## config.mk

```make
export PLATFORM = ihp-sg13g2
export DESIGN_NAME = uart_core_flat
export DESIGN_NICKNAME = d
export VERILOG_FILES = /design/src/rtl/uart_pkg.sv /design/src/rtl/uart_core_if.sv /design/src/rtl/uart_rx.sv /design/src/rtl/uart_core.sv /design/src/flat_wrapper.sv
export SDC_FILE = /design/constraint.sdc
export NUM_CORES = 1
export LEC_CHECK = 0
export BUFFER_PORTS_ARGS = -buffer_cell sg13g2_buf_2
export CAP_MARGIN = 10
export CORE_ASPECT_RATIO = 1.2
export CORE_MARGIN = 25
export CORE_UTILIZATION = 45
export CTS_CLUSTER_SIZE = 7
export DETAILED_ROUTE_END_ITERATION = 10
export PLACE_DENSITY = 0.65
export REMOVE_ABC_BUFFERS = 1
export SYNTH_ARGS = -nofsm -noshare
export SYNTH_HDL_FRONTEND = slang
export SYNTH_SLANG_ARGS = --single-unit
```

## constraint.sdc

```tcl
create_clock -name clk -period 1.55 [get_ports clk]
set_input_delay 0.0775 -clock clk [delete_from_list [all_inputs] [get_ports clk]]
set_output_delay 0.0775 -clock clk [all_outputs]
set_load 0.01 [all_outputs]
```

## src/rtl/uart_pkg.sv

```systemverilog
// uart_pkg: shared definitions for the UART engine.
//   - parity-mode constants PAR_NONE / PAR_EVEN / PAR_ODD
//   - TX and RX state types and their state encodings
//   - parity_bit(): parity of a data word for a given mode, used by both directions
package uart_pkg;

    localparam int PAR_NONE = 0;
    localparam int PAR_EVEN = 1;
    localparam int PAR_ODD  = 2;

    typedef logic [2:0] tx_state_t;
    localparam tx_state_t TX_IDLE   = 3'd0;
    localparam tx_state_t TX_START  = 3'd1;
    localparam tx_state_t TX_DATA   = 3'd2;
    localparam tx_state_t TX_PARITY = 3'd3;
    localparam tx_state_t TX_STOP   = 3'd4;

    typedef logic [2:0] rx_state_t;
    localparam rx_state_t RX_IDLE      = 3'd0;
    localparam rx_state_t RX_START     = 3'd1;
    localparam rx_state_t RX_DATA      = 3'd2;
    localparam rx_state_t RX_PARITY    = 3'd3;
    localparam rx_state_t RX_STOP      = 3'd4;
    localparam rx_state_t RX_WAIT_HIGH = 3'd5;

    // Data is zero-extended to the widest legal word; extra zeros do not change the XOR.
    function automatic logic parity_bit(input logic [8:0] data, input int mode);
        logic p;
        p = ^data;
        if (mode == PAR_ODD) begin
            return ~p;
        end else if (mode == PAR_EVEN) begin
            return p;
        end
        return 1'b0;
    endfunction

endpackage

```

## src/rtl/uart_core_if.sv

```systemverilog
// uart_core_if: word-level handshake between the board-level logic and uart_core.
//   tx_data/tx_valid -> core, tx_ready <- core (transmit request handshake)
//   rx_data/rx_valid/rx_parity_err/rx_frame_err <- core (received word and status)
// master = user of the UART, slave = uart_core.
interface uart_core_if #(
    parameter int DATA_BITS = 8
) ();

    logic [DATA_BITS-1:0] tx_data;
    logic                 tx_valid;
    logic                 tx_ready;
    logic [DATA_BITS-1:0] rx_data;
    logic                 rx_valid;
    logic                 rx_parity_err;
    logic                 rx_frame_err;

    modport master (
        output tx_data, tx_valid,
        input  tx_ready, rx_data, rx_valid, rx_parity_err, rx_frame_err
    );

    modport slave (
        input  tx_data, tx_valid,
        output tx_ready, rx_data, rx_valid, rx_parity_err, rx_frame_err
    );

endinterface

```

## src/rtl/uart_rx.sv

```systemverilog
// uart_rx: receive half of the UART engine.
// Ports:
//   clk, RSTn      - clock, asynchronous active-low reset
//   rx             - serial input, asynchronous to clk
//   rx_data        - last received word, held until the next frame completes
//   rx_valid       - one-cycle pulse when a frame completes
//   rx_parity_err  - parity mismatch of the last frame (held until next rx_valid)
//   rx_frame_err   - first stop bit of the last frame sampled low (held until next rx_valid)
module uart_rx
    import uart_pkg::*;
#(
    parameter int CLK_DIV   = 16,
    parameter int DATA_BITS = 8,
    parameter int PARITY    = PAR_NONE
) (
    input  logic                 clk,
    input  logic                 RSTn,
    input  logic                 rx,
    output logic [DATA_BITS-1:0] rx_data,
    output logic                 rx_valid,
    output logic                 rx_parity_err,
    output logic                 rx_frame_err
);

    localparam int CW = (CLK_DIV > 2) ? $clog2(CLK_DIV) : 1;
    localparam int BW = $clog2(DATA_BITS);
    // Counter expires at 0, so a load of N-1 gives an N-cycle interval.
    localparam logic [CW-1:0] BIT_LOAD  = CW'(CLK_DIV - 1);
    localparam logic [CW-1:0] HALF_LOAD = CW'(CLK_DIV / 2 - 1);
    localparam logic [BW-1:0] LAST_BIT  = BW'(DATA_BITS - 1);

    logic sync1_q, sync2_q, prev_q;

    rx_state_t            state_q, state_d;
    logic [CW-1:0]        cnt_q, cnt_d;
    logic [BW-1:0]        bit_idx_q, bit_idx_d;
    logic [DATA_BITS-1:0] shreg_q, shreg_d;
    logic                 par_q, par_d;
    logic [DATA_BITS-1:0] data_q, data_d;
    logic                 valid_q, valid_d;
    logic                 perr_q, perr_d;
    logic                 ferr_q, ferr_d;

    // Two-flop synchroniser plus one history flop for falling-edge detection.
    always_ff @(posedge clk or negedge RSTn) begin
        if (!RSTn) begin
            sync1_q <= 1'b1;
            sync2_q <= 1'b1;
            prev_q  <= 1'b1;
        end else begin
            sync1_q <= rx;
            sync2_q <= sync1_q;
            prev_q  <= sync2_q;
        end
    end

    always_comb begin
        state_d   = state_q;
        cnt_d     = cnt_q;
        bit_idx_d = bit_idx_q;
        shreg_d   = shreg_q;
        par_d     = par_q;
        data_d    = data_q;
        valid_d   = 1'b0;
        perr_d    = perr_q;
        ferr_d    = ferr_q;
        case (state_q)
            RX_IDLE: begin
                if (prev_q && !sync2_q) begin
                    state_d = RX_START;
                    cnt_d   = HALF_LOAD;
                end
            end
            RX_START: begin
                if (cnt_q == '0) begin
                    // A line back high at mid start bit was a glitch.
                    if (!sync2_q) begin
                        state_d   = RX_DATA;
                        cnt_d     = BIT_LOAD;
                        bit_idx_d = '0;
                    end else begin
                        state_d = RX_IDLE;
                    end
                end else begin
                    cnt_d = cnt_q - CW'(1);
                end
            end
            RX_DATA: begin
                if (cnt_q == '0) begin
                    shreg_d = {sync2_q, shreg_q[DATA_BITS-1:1]};
                    cnt_d   = BIT_LOAD;
                    if (bit_idx_q == LAST_BIT) begin
                        state_d = (PARITY != PAR_NONE) ? RX_PARITY : RX_STOP;
                    end else begin
                        bit_idx_d = bit_idx_q + BW'(1);
                    end
                end else begin
                    cnt_d = cnt_q - CW'(1);
                end
            end
            RX_PARITY: begin
                if (cnt_q == '0) begin
                    par_d   = sync2_q;
                    cnt_d   = BIT_LOAD;
                    state_d = RX_STOP;
                end else begin
                    cnt_d = cnt_q - CW'(1);
                end
            end
            RX_STOP: begin
                if (cnt_q == '0) begin
                    valid_d = 1'b1;
                    data_d  = shreg_q;
                    perr_d  = (PARITY != PAR_NONE) &&
                              (par_q != parity_bit(9'(shreg_q), PARITY));
                    ferr_d  = ~sync2_q;
                    // A low stop bit may be a break; wait for the line to recover.
                    state_d = sync2_q ? RX_IDLE : RX_WAIT_HIGH;
                end else begin
                    cnt_d = cnt_q - CW'(1);
                end
            end
            RX_WAIT_HIGH: begin
                if (sync2_q) begin
                    state_d = RX_IDLE;
                end
            end
            default: state_d = RX_IDLE;
        endcase
    end

    always_ff @(posedge clk or negedge RSTn) begin
        if (!RSTn) begin
            state_q   <= RX_IDLE;
            cnt_q     <= '0;
            bit_idx_q <= '0;
            shreg_q   <= '0;
            par_q     <= 1'b0;
            data_q    <= '0;
            valid_q   <= 1'b0;
            perr_q    <= 1'b0;
            ferr_q    <= 1'b0;
        end else begin
            state_q   <= state_d;
            cnt_q     <= cnt_d;
            bit_idx_q <= bit_idx_d;
            shreg_q   <= shreg_d;
            par_q     <= par_d;
            data_q    <= data_d;
            valid_q   <= valid_d;
            perr_q    <= perr_d;
            ferr_q    <= ferr_d;
        end
    end

    assign rx_data       = data_q;
    assign rx_valid      = valid_q;
    assign rx_parity_err = perr_q;
    assign rx_frame_err  = ferr_q;

endmodule

```

## src/rtl/uart_core.sv

```systemverilog
// uart_core: full-duplex UART engine with shared baud divisor.
// Ports:
//   clk, RSTn - clock, asynchronous active-low reset
//   bus       - uart_core_if slave: tx_data/tx_valid/tx_ready request handshake,
//               rx_data/rx_valid/rx_parity_err/rx_frame_err receive results
//   TX        - serial output, idle high
//   RX        - serial input, asynchronous to clk
// The transmit FSM lives here; the receive path is in uart_rx.
module uart_core
    import uart_pkg::*;
#(
    parameter int CLK_DIV   = 16,
    parameter int DATA_BITS = 8,
    parameter int PARITY    = PAR_NONE,
    parameter int STOP_BITS = 1
) (
    input  logic        clk,
    input  logic        RSTn,
    uart_core_if.slave  bus,
    output logic        TX,
    input  logic        RX
);

    localparam int CW = (CLK_DIV > 2) ? $clog2(CLK_DIV) : 1;
    localparam int BW = $clog2(DATA_BITS);
    localparam logic [CW-1:0] BIT_LOAD = CW'(CLK_DIV - 1);
    localparam logic [BW-1:0] LAST_BIT = BW'(DATA_BITS - 1);

    tx_state_t            state_q, state_d;
    logic [CW-1:0]        cnt_q, cnt_d;
    logic [BW-1:0]        bit_idx_q, bit_idx_d;
    logic                 stop_idx_q, stop_idx_d;
    logic [DATA_BITS-1:0] shreg_q, shreg_d;
    logic                 par_q, par_d;
    logic                 line_q, line_d;
    logic                 load;

    always_comb begin
        state_d    = state_q;
        cnt_d      = cnt_q;
        bit_idx_d  = bit_idx_q;
        stop_idx_d = stop_idx_q;
        shreg_d    = shreg_q;
        par_d      = par_q;
        line_d     = line_q;
        load       = 1'b0;
        case (state_q)
            TX_IDLE: begin
                line_d = 1'b1;
                load   = bus.tx_valid;
            end
            TX_START: begin
                if (cnt_q == '0) begin
                    state_d   = TX_DATA;
                    cnt_d     = BIT_LOAD;
                    bit_idx_d = '0;
                    line_d    = shreg_q[0];
                end else begin
                    cnt_d = cnt_q - CW'(1);
                end
            end
            TX_DATA: begin
                if (cnt_q == '0) begin
                    cnt_d = BIT_LOAD;
                    if (bit_idx_q == LAST_BIT) begin
                        if (PARITY != PAR_NONE) begin
                            state_d = TX_PARITY;
                            line_d  = par_q;
                        end else begin
                            state_d    = TX_STOP;
                            stop_idx_d = 1'b0;
                            line_d     = 1'b1;
                        end
                    end else begin
                        bit_idx_d = bit_idx_q + BW'(1);
                        shreg_d   = shreg_q >> 1;
                        line_d    = shreg_q[1];
                    end
                end else begin
                    cnt_d = cnt_q - CW'(1);
                end
            end
            TX_PARITY: begin
                if (cnt_q == '0) begin
                    state_d    = TX_STOP;
                    cnt_d      = BIT_LOAD;
                    stop_idx_d = 1'b0;
                    line_d     = 1'b1;
                end else begin
                    cnt_d = cnt_q - CW'(1);
                end
            end
            TX_STOP: begin
                if (cnt_q == '0) begin
                    if (stop_idx_q == 1'(STOP_BITS - 1)) begin
                        // A request pending at the end of the last stop bit starts
                        // the next frame on this edge, leaving no idle gap.
                        if (bus.tx_valid) begin
                            load = 1'b1;
                        end else begin
                            state_d = TX_IDLE;
                            line_d  = 1'b1;
                        end
                    end else begin
                        stop_idx_d = 1'b1;
                        cnt_d      = BIT_LOAD;
                    end
                end else begin
                    cnt_d = cnt_q - CW'(1);
                end
            end
            default: begin
                state_d = TX_IDLE;
                line_d  = 1'b1;
            end
        endcase
        if (load) begin
            shreg_d = bus.tx_data;
            par_d   = parity_bit(9'(bus.tx_data), PARITY);
            state_d = TX_START;
            cnt_d   = BIT_LOAD;
            line_d  = 1'b0;
        end
    end

    always_ff @(posedge clk or negedge RSTn) begin
        if (!RSTn) begin
            state_q    <= TX_IDLE;
            cnt_q      <= '0;
            bit_idx_q  <= '0;
            stop_idx_q <= 1'b0;
            shreg_q    <= '0;
            par_q      <= 1'b0;
            line_q     <= 1'b1;
        end else begin
            state_q    <= state_d;
            cnt_q      <= cnt_d;
            bit_idx_q  <= bit_idx_d;
            stop_idx_q <= stop_idx_d;
            shreg_q    <= shreg_d;
            par_q      <= par_d;
            line_q     <= line_d;
        end
    end

    assign TX           = line_q;
    assign bus.tx_ready = (state_q == TX_IDLE);

    logic [DATA_BITS-1:0] rx_data;
    logic                 rx_valid;
    logic                 rx_parity_err;
    logic                 rx_frame_err;

    uart_rx #(
        .CLK_DIV   (CLK_DIV),
        .DATA_BITS (DATA_BITS),
        .PARITY    (PARITY)
    ) u_rx (
        .clk           (clk),
        .RSTn          (RSTn),
        .rx            (RX),
        .rx_data       (rx_data),
        .rx_valid      (rx_valid),
        .rx_parity_err (rx_parity_err),
        .rx_frame_err  (rx_frame_err)
    );

    assign bus.rx_data       = rx_data;
    assign bus.rx_valid      = rx_valid;
    assign bus.rx_parity_err = rx_parity_err;
    assign bus.rx_frame_err  = rx_frame_err;

endmodule
```

## src/flat_wrapper.sv

```systemverilog
// flat-port wrapper written by rule: the top's interface ports become plain ports
module uart_core_flat import uart_pkg::*;
#(
    parameter int CLK_DIV   = 16,
    parameter int DATA_BITS = 8,
    parameter int PARITY    = PAR_NONE,
    parameter int STOP_BITS = 1
)
  (clk, RSTn, TX, RX, bus_tx_data, bus_tx_valid, bus_tx_ready, bus_rx_data, bus_rx_valid, bus_rx_parity_err, bus_rx_frame_err);
  uart_core_if #(.DATA_BITS(DATA_BITS)) bus_i ();
  input  logic clk;
  input  logic RSTn;
  output logic TX;
  input  logic RX;
  input wire logic [$bits(bus_i.tx_data)-1:0] bus_tx_data;
  input wire logic [$bits(bus_i.tx_valid)-1:0] bus_tx_valid;
  output wire logic [$bits(bus_i.tx_ready)-1:0] bus_tx_ready;
  output wire logic [$bits(bus_i.rx_data)-1:0] bus_rx_data;
  output wire logic [$bits(bus_i.rx_valid)-1:0] bus_rx_valid;
  output wire logic [$bits(bus_i.rx_parity_err)-1:0] bus_rx_parity_err;
  output wire logic [$bits(bus_i.rx_frame_err)-1:0] bus_rx_frame_err;
  assign bus_i.tx_data = bus_tx_data;
  assign bus_i.tx_valid = bus_tx_valid;
  assign bus_tx_ready = bus_i.tx_ready;
  assign bus_rx_data = bus_i.rx_data;
  assign bus_rx_valid = bus_i.rx_valid;
  assign bus_rx_parity_err = bus_i.rx_parity_err;
  assign bus_rx_frame_err = bus_i.rx_frame_err;
  uart_core #(.CLK_DIV(CLK_DIV), .DATA_BITS(DATA_BITS), .PARITY(PARITY), .STOP_BITS(STOP_BITS)) u_core (.clk(clk), .RSTn(RSTn), .bus(bus_i), .TX(TX), .RX(RX));
endmodule
```

==> flow_metrics.py <==
metrics = {
    "status": {
        "outcome": "finished clean",
    },
    "setup_path": {
        "cp.required_ps": 1670,
        "path_class": "flip-flop to flip-flop",
        "worstPathMaxFanout": 8,
        "critical_path.slowest_cell": "sg13g2_dfrbpq_1",
        "cell_chain_critical_path": "nor3_2 > nor2b_2 > nand2_2 > buf_1 > mux2_1 > mux2_1",
        "cpPeakStageDelay_ps": 240,
        "critical_path_buf_inv_count": 1,
        "timing.critical_path.arrival_ps": 1400,
        "cp_top_family": "simple AND/OR/NAND/NOR gates",
        "cp-start-kind": "flip-flop",
        "crit_path_most_repeated_cell": "sg13g2_mux2_1",
        "worst_setup_path_end_kind": "flip-flop",
    },
    "sta": {
        "worstMarginPinSlew_ps": 401,
        "min_period_ps": 1290,
        "final-hold-violation-count": 0,
        "fmax_ghz": 0.778,
        "finalClockSkew_ps": 7.80,
        "totalNegativeSetupSlack_ps": 0,
        "grt_setup_unrepaired": "no",
        "maxSlewViolCount": 0,
        "fanout_violations": 0,
        "setup_viol_count_final": 0,
        "final.period_utilization": 0.829,
        "slew_headroom": 0.840,
    },
    "synthesis": {
        "post_synthesis_cell_type_count": 30,
        "yosys-mux-area-fraction": 0.129,
        "synth_seq_area_share": 0.563,
        "ys.flop_type": "sg13g2_dfrbpq_1",
        "compound_gate_fraction_of_synth_area": 0.0916,
        "yosys_warnings": 1,
        "synth_xor_xnor_area_share": 0.00333,
        "synth_simple_gate_area_share": 0.178,
        "syn_inst": 231,
        "synth_top_area_cell": "sg13g2_dfrbpq_1",
        "post-synth-top-area-fraction": 0.563,
        "synth_comb_area_leader": "simple AND/OR/NAND/NOR gates",
        "post_synth_main_area_contributors": "sg13g2_dfrbpq_1 56%, sg13g2_mux2_1 13%, sg13g2_o21ai_1 6.0%",
        "synth_area_mm2": 0.00435,
        "mean_cell_area_of_the_mapped_netlist_um2": 18.8,
        "yosys_register_bits": 50,
    },
    "cts": {
        "total_number_of_clock_tree_sinks": 50,
        "post-cts-setup-buffer-count": 0,
        "cts_tree": "done",
        "clk_transition_reported_paths_ps": 50,
        "cts.hold.buffers_added": 1,
        "postCtsResizedCells": 0,
        "clockBufferDepth": 2,
        "htree_num_levels": 3,
        "cts.root.buffer_cell": "sg13g2_buf_4",
        "cts_buffer_count": 9,
        "worstSkewPairLatency_ps": 230,
    },
    "drt": {
        "wl_per_cell_um": 23.5,
        "drt-vias-per-instance": 6.12,
        "antenna_left": 0,
        "via_count": 1720,
        "drc_errors": 0,
        "drt-total-wl_mm": 6.62,
        "detailedRoute.firstIterationViolations": 85,
        "first_pass_iters": 4,
    },
    "layout": {
        "count_of_inserted_antenna_diode_cells": 0,
        "layout-drive-gt1-share": 0.142,
        "area.growth.synth_to_final_pct": 10.5,
        "finalNetCount": 289,
        "mostFrequentLayoutCell": "sg13g2_dfrbpq_1",
        "mostFrequentLayoutCells": "50 x sg13g2_dfrbpq_1, 31 x sg13g2_mux2_1, 29 x sg13g2_o21ai_1, 24 x sg13g2_buf_2, 22 x sg13g2_nor2_1",
        "fillCellCount": 531,
        "final_design_area_no_fill_mm2": 0.00481,
        "finish.utilization": 0.509,
        "instances_no_fill": 281,
    },
    "floorplan": {
        "n_tap_cell": 0,
        "die_area_mm2": 0.0220,
        "die_width_um": 140,
        "initial_utilization": 0.461,
        "design.portCount": 25,
        "fp.coreArea_mm2": 0.00945,
        "fp-row-count": 28,
        "die_height_um": 158,
    },
    "place": {
        "detailed_place.area_mm2": 0.00463,
        "post-place-cells": 265,
        "routabilityCongestion": 0.485,
        "portBuffers": 23,
        "detailed_place_hpwl_mm": 4.99,
    },
    "power_and_ir_drop": {
        "clkPwrFrac": 0.134,
        "cellInternalPower_mw": 2.82,
        "netSwitchingFraction": 0.248,
        "power_frac_seq": 0.631,
        "p_comb_frac": 0.235,
        "total_power_mw": 3.75,
        "power_density_mw_per_mm2": 781,
        "p_leak_nw": 314,
        "total_switching_power_uw": 930,
        "irDropWorstVdd_mv": 5.64,
    },
    "grt": {
        "grt_first_pass_wirelength_mm": 10.9,
        "grt_antenna_before_repair": 0,
        "number_of_global_route_vias_before_repair": 1762,
        "overflow": 0,
        "gr-usage-all-layers": 0.0442,
        "grt_max_degree": 9,
    },
    "hold_path": {
        "timing.hold.worst.class": "input pin to flip-flop",
    },
    "run": {
        "cap_violations": 0,
    },
}
## metal layers
metal   vias to the layer above  routed length (um)  track usage
Metal4                        0                 130     0.000863
Metal2                      740                3550        0.113
Metal1                      943                   -            -
Metal5                        -                   0            0
Metal3                       37                2940       0.0688
## power groups by stage
stage	Combinational (mW)	Sequential, mW	Clock [mW]
2_1_floorplan	0.663	2.35	0
3_3_place_gp	0.856	2.39	0
3_5_place_dp	0.877	2.39	0
4_1_cts	0.885	2.37	0.523
5_1_grt	0.988	2.40	0.574
6_report	0.882	2.37	0.505
## registers in the layout (all words and copies together), names as in the netlist
name                      flops
u_core.bit_idx_q              3
u_core.u_rx.bit_idx_q         3
u_core.u_rx.rx_frame_err      1
u_core.TX                     1
u_core.u_rx.rx_data           8
u_core.state_q                3
u_core.u_rx.state_q           3
u_core.u_rx.cnt_q             4
u_core.u_rx.sync1_q           1
u_core.cnt_q                  4
u_core.u_rx.sync2_q           1
u_core.u_rx.prev_q            1
u_core.u_rx.rx_valid          1
u_core.u_rx.shreg_q           8
u_core.shreg_q                8
## cell type report
type / count / area, um2 / area share
Tie cell: 1 / 7.26 / 0.00151
Sequential cell: 50 / 2450 / 0.509
Multi-Input combinational cell: 159 / 1750 / 0.365
Timing Repair Buffer: 43 / 365 / 0.0758
Inverter: 13 / 70.8 / 0.0147
Clock inverter: 6 / 32.7 / 0.00679
Clock buffer: 9 / 131 / 0.0272
## per-stage QoR
stage	hold WS, ps	setup WS, ps
after CTS	5.33	266
after global placement	184	345
final	19.5	264
after floorplan	128	306
after global routing	4.11	186
after detailed placement	188	301
## synthesized netlist by cell type, types with 4 or more instances
library cell     instances
sg13g2_a21oi_1           5
sg13g2_buf_2             4
sg13g2_a22oi_1           7
sg13g2_dfrbpq_1         50
sg13g2_and2_1            4
sg13g2_nand3b_1          4
sg13g2_o21ai_1          29
sg13g2_or2_1             4
sg13g2_mux2_1           31
sg13g2_inv_1            13
sg13g2_nand2b_1          5
sg13g2_nand3_1           8
sg13g2_nor3_1            4
sg13g2_nor2_1           22
sg13g2_nand2_1          15
sg13g2_nand4_1           6
## worst paths after layout
| kind | endpoint | cells past startpoint | slack, ps | start |
|---|---|---|---|---|
| worst max-delay path | u_core.shreg_q[2]$_DFFE_PN0P_ | 6 | 260 | u_core.cnt_q[0]$_DFFE_PN0P_ |
| worst min-delay path | u_core.shreg_q[7]$_DFFE_PN0P_ | 3 | 20 | bus_tx_data[7] |
| worst max register to register | u_core.shreg_q[2]$_DFFE_PN0P_ | 6 | 260 | u_core.cnt_q[0]$_DFFE_PN0P_ |
| worst min register to register | u_core.u_rx.sync2_q$_DFF_PN1_ | 0 | 200 | u_core.u_rx.sync1_q$_DFF_PN1_ |
| max in group asynchronous | u_core.u_rx.rx_data[4]$_DFFE_PN0P_ | 3 | 1050 | RSTn |
| min in group asynchronous | u_core.shreg_q[6]$_DFFE_PN0P_ | 1 | 90 | RSTn |
## tightest hold or removal path, stage by stage
cell            delay (ps)
sg13g2_buf_2            60
sg13g2_inv_1            30
sg13g2_o21ai_1          50
## cells by family (layout without fill, tap and decap cells)
kind of cell / after synthesis / after routing
flops: 50 / 50
compound gates: 42 / 42
simple gates: 85 / 85
mux: 31 / 31
buf+inv: 21 / 71
other cells: 1 / 1
xor+xnor: 1 / 1
No activity file was read; power rests on OpenSTA's default activity.
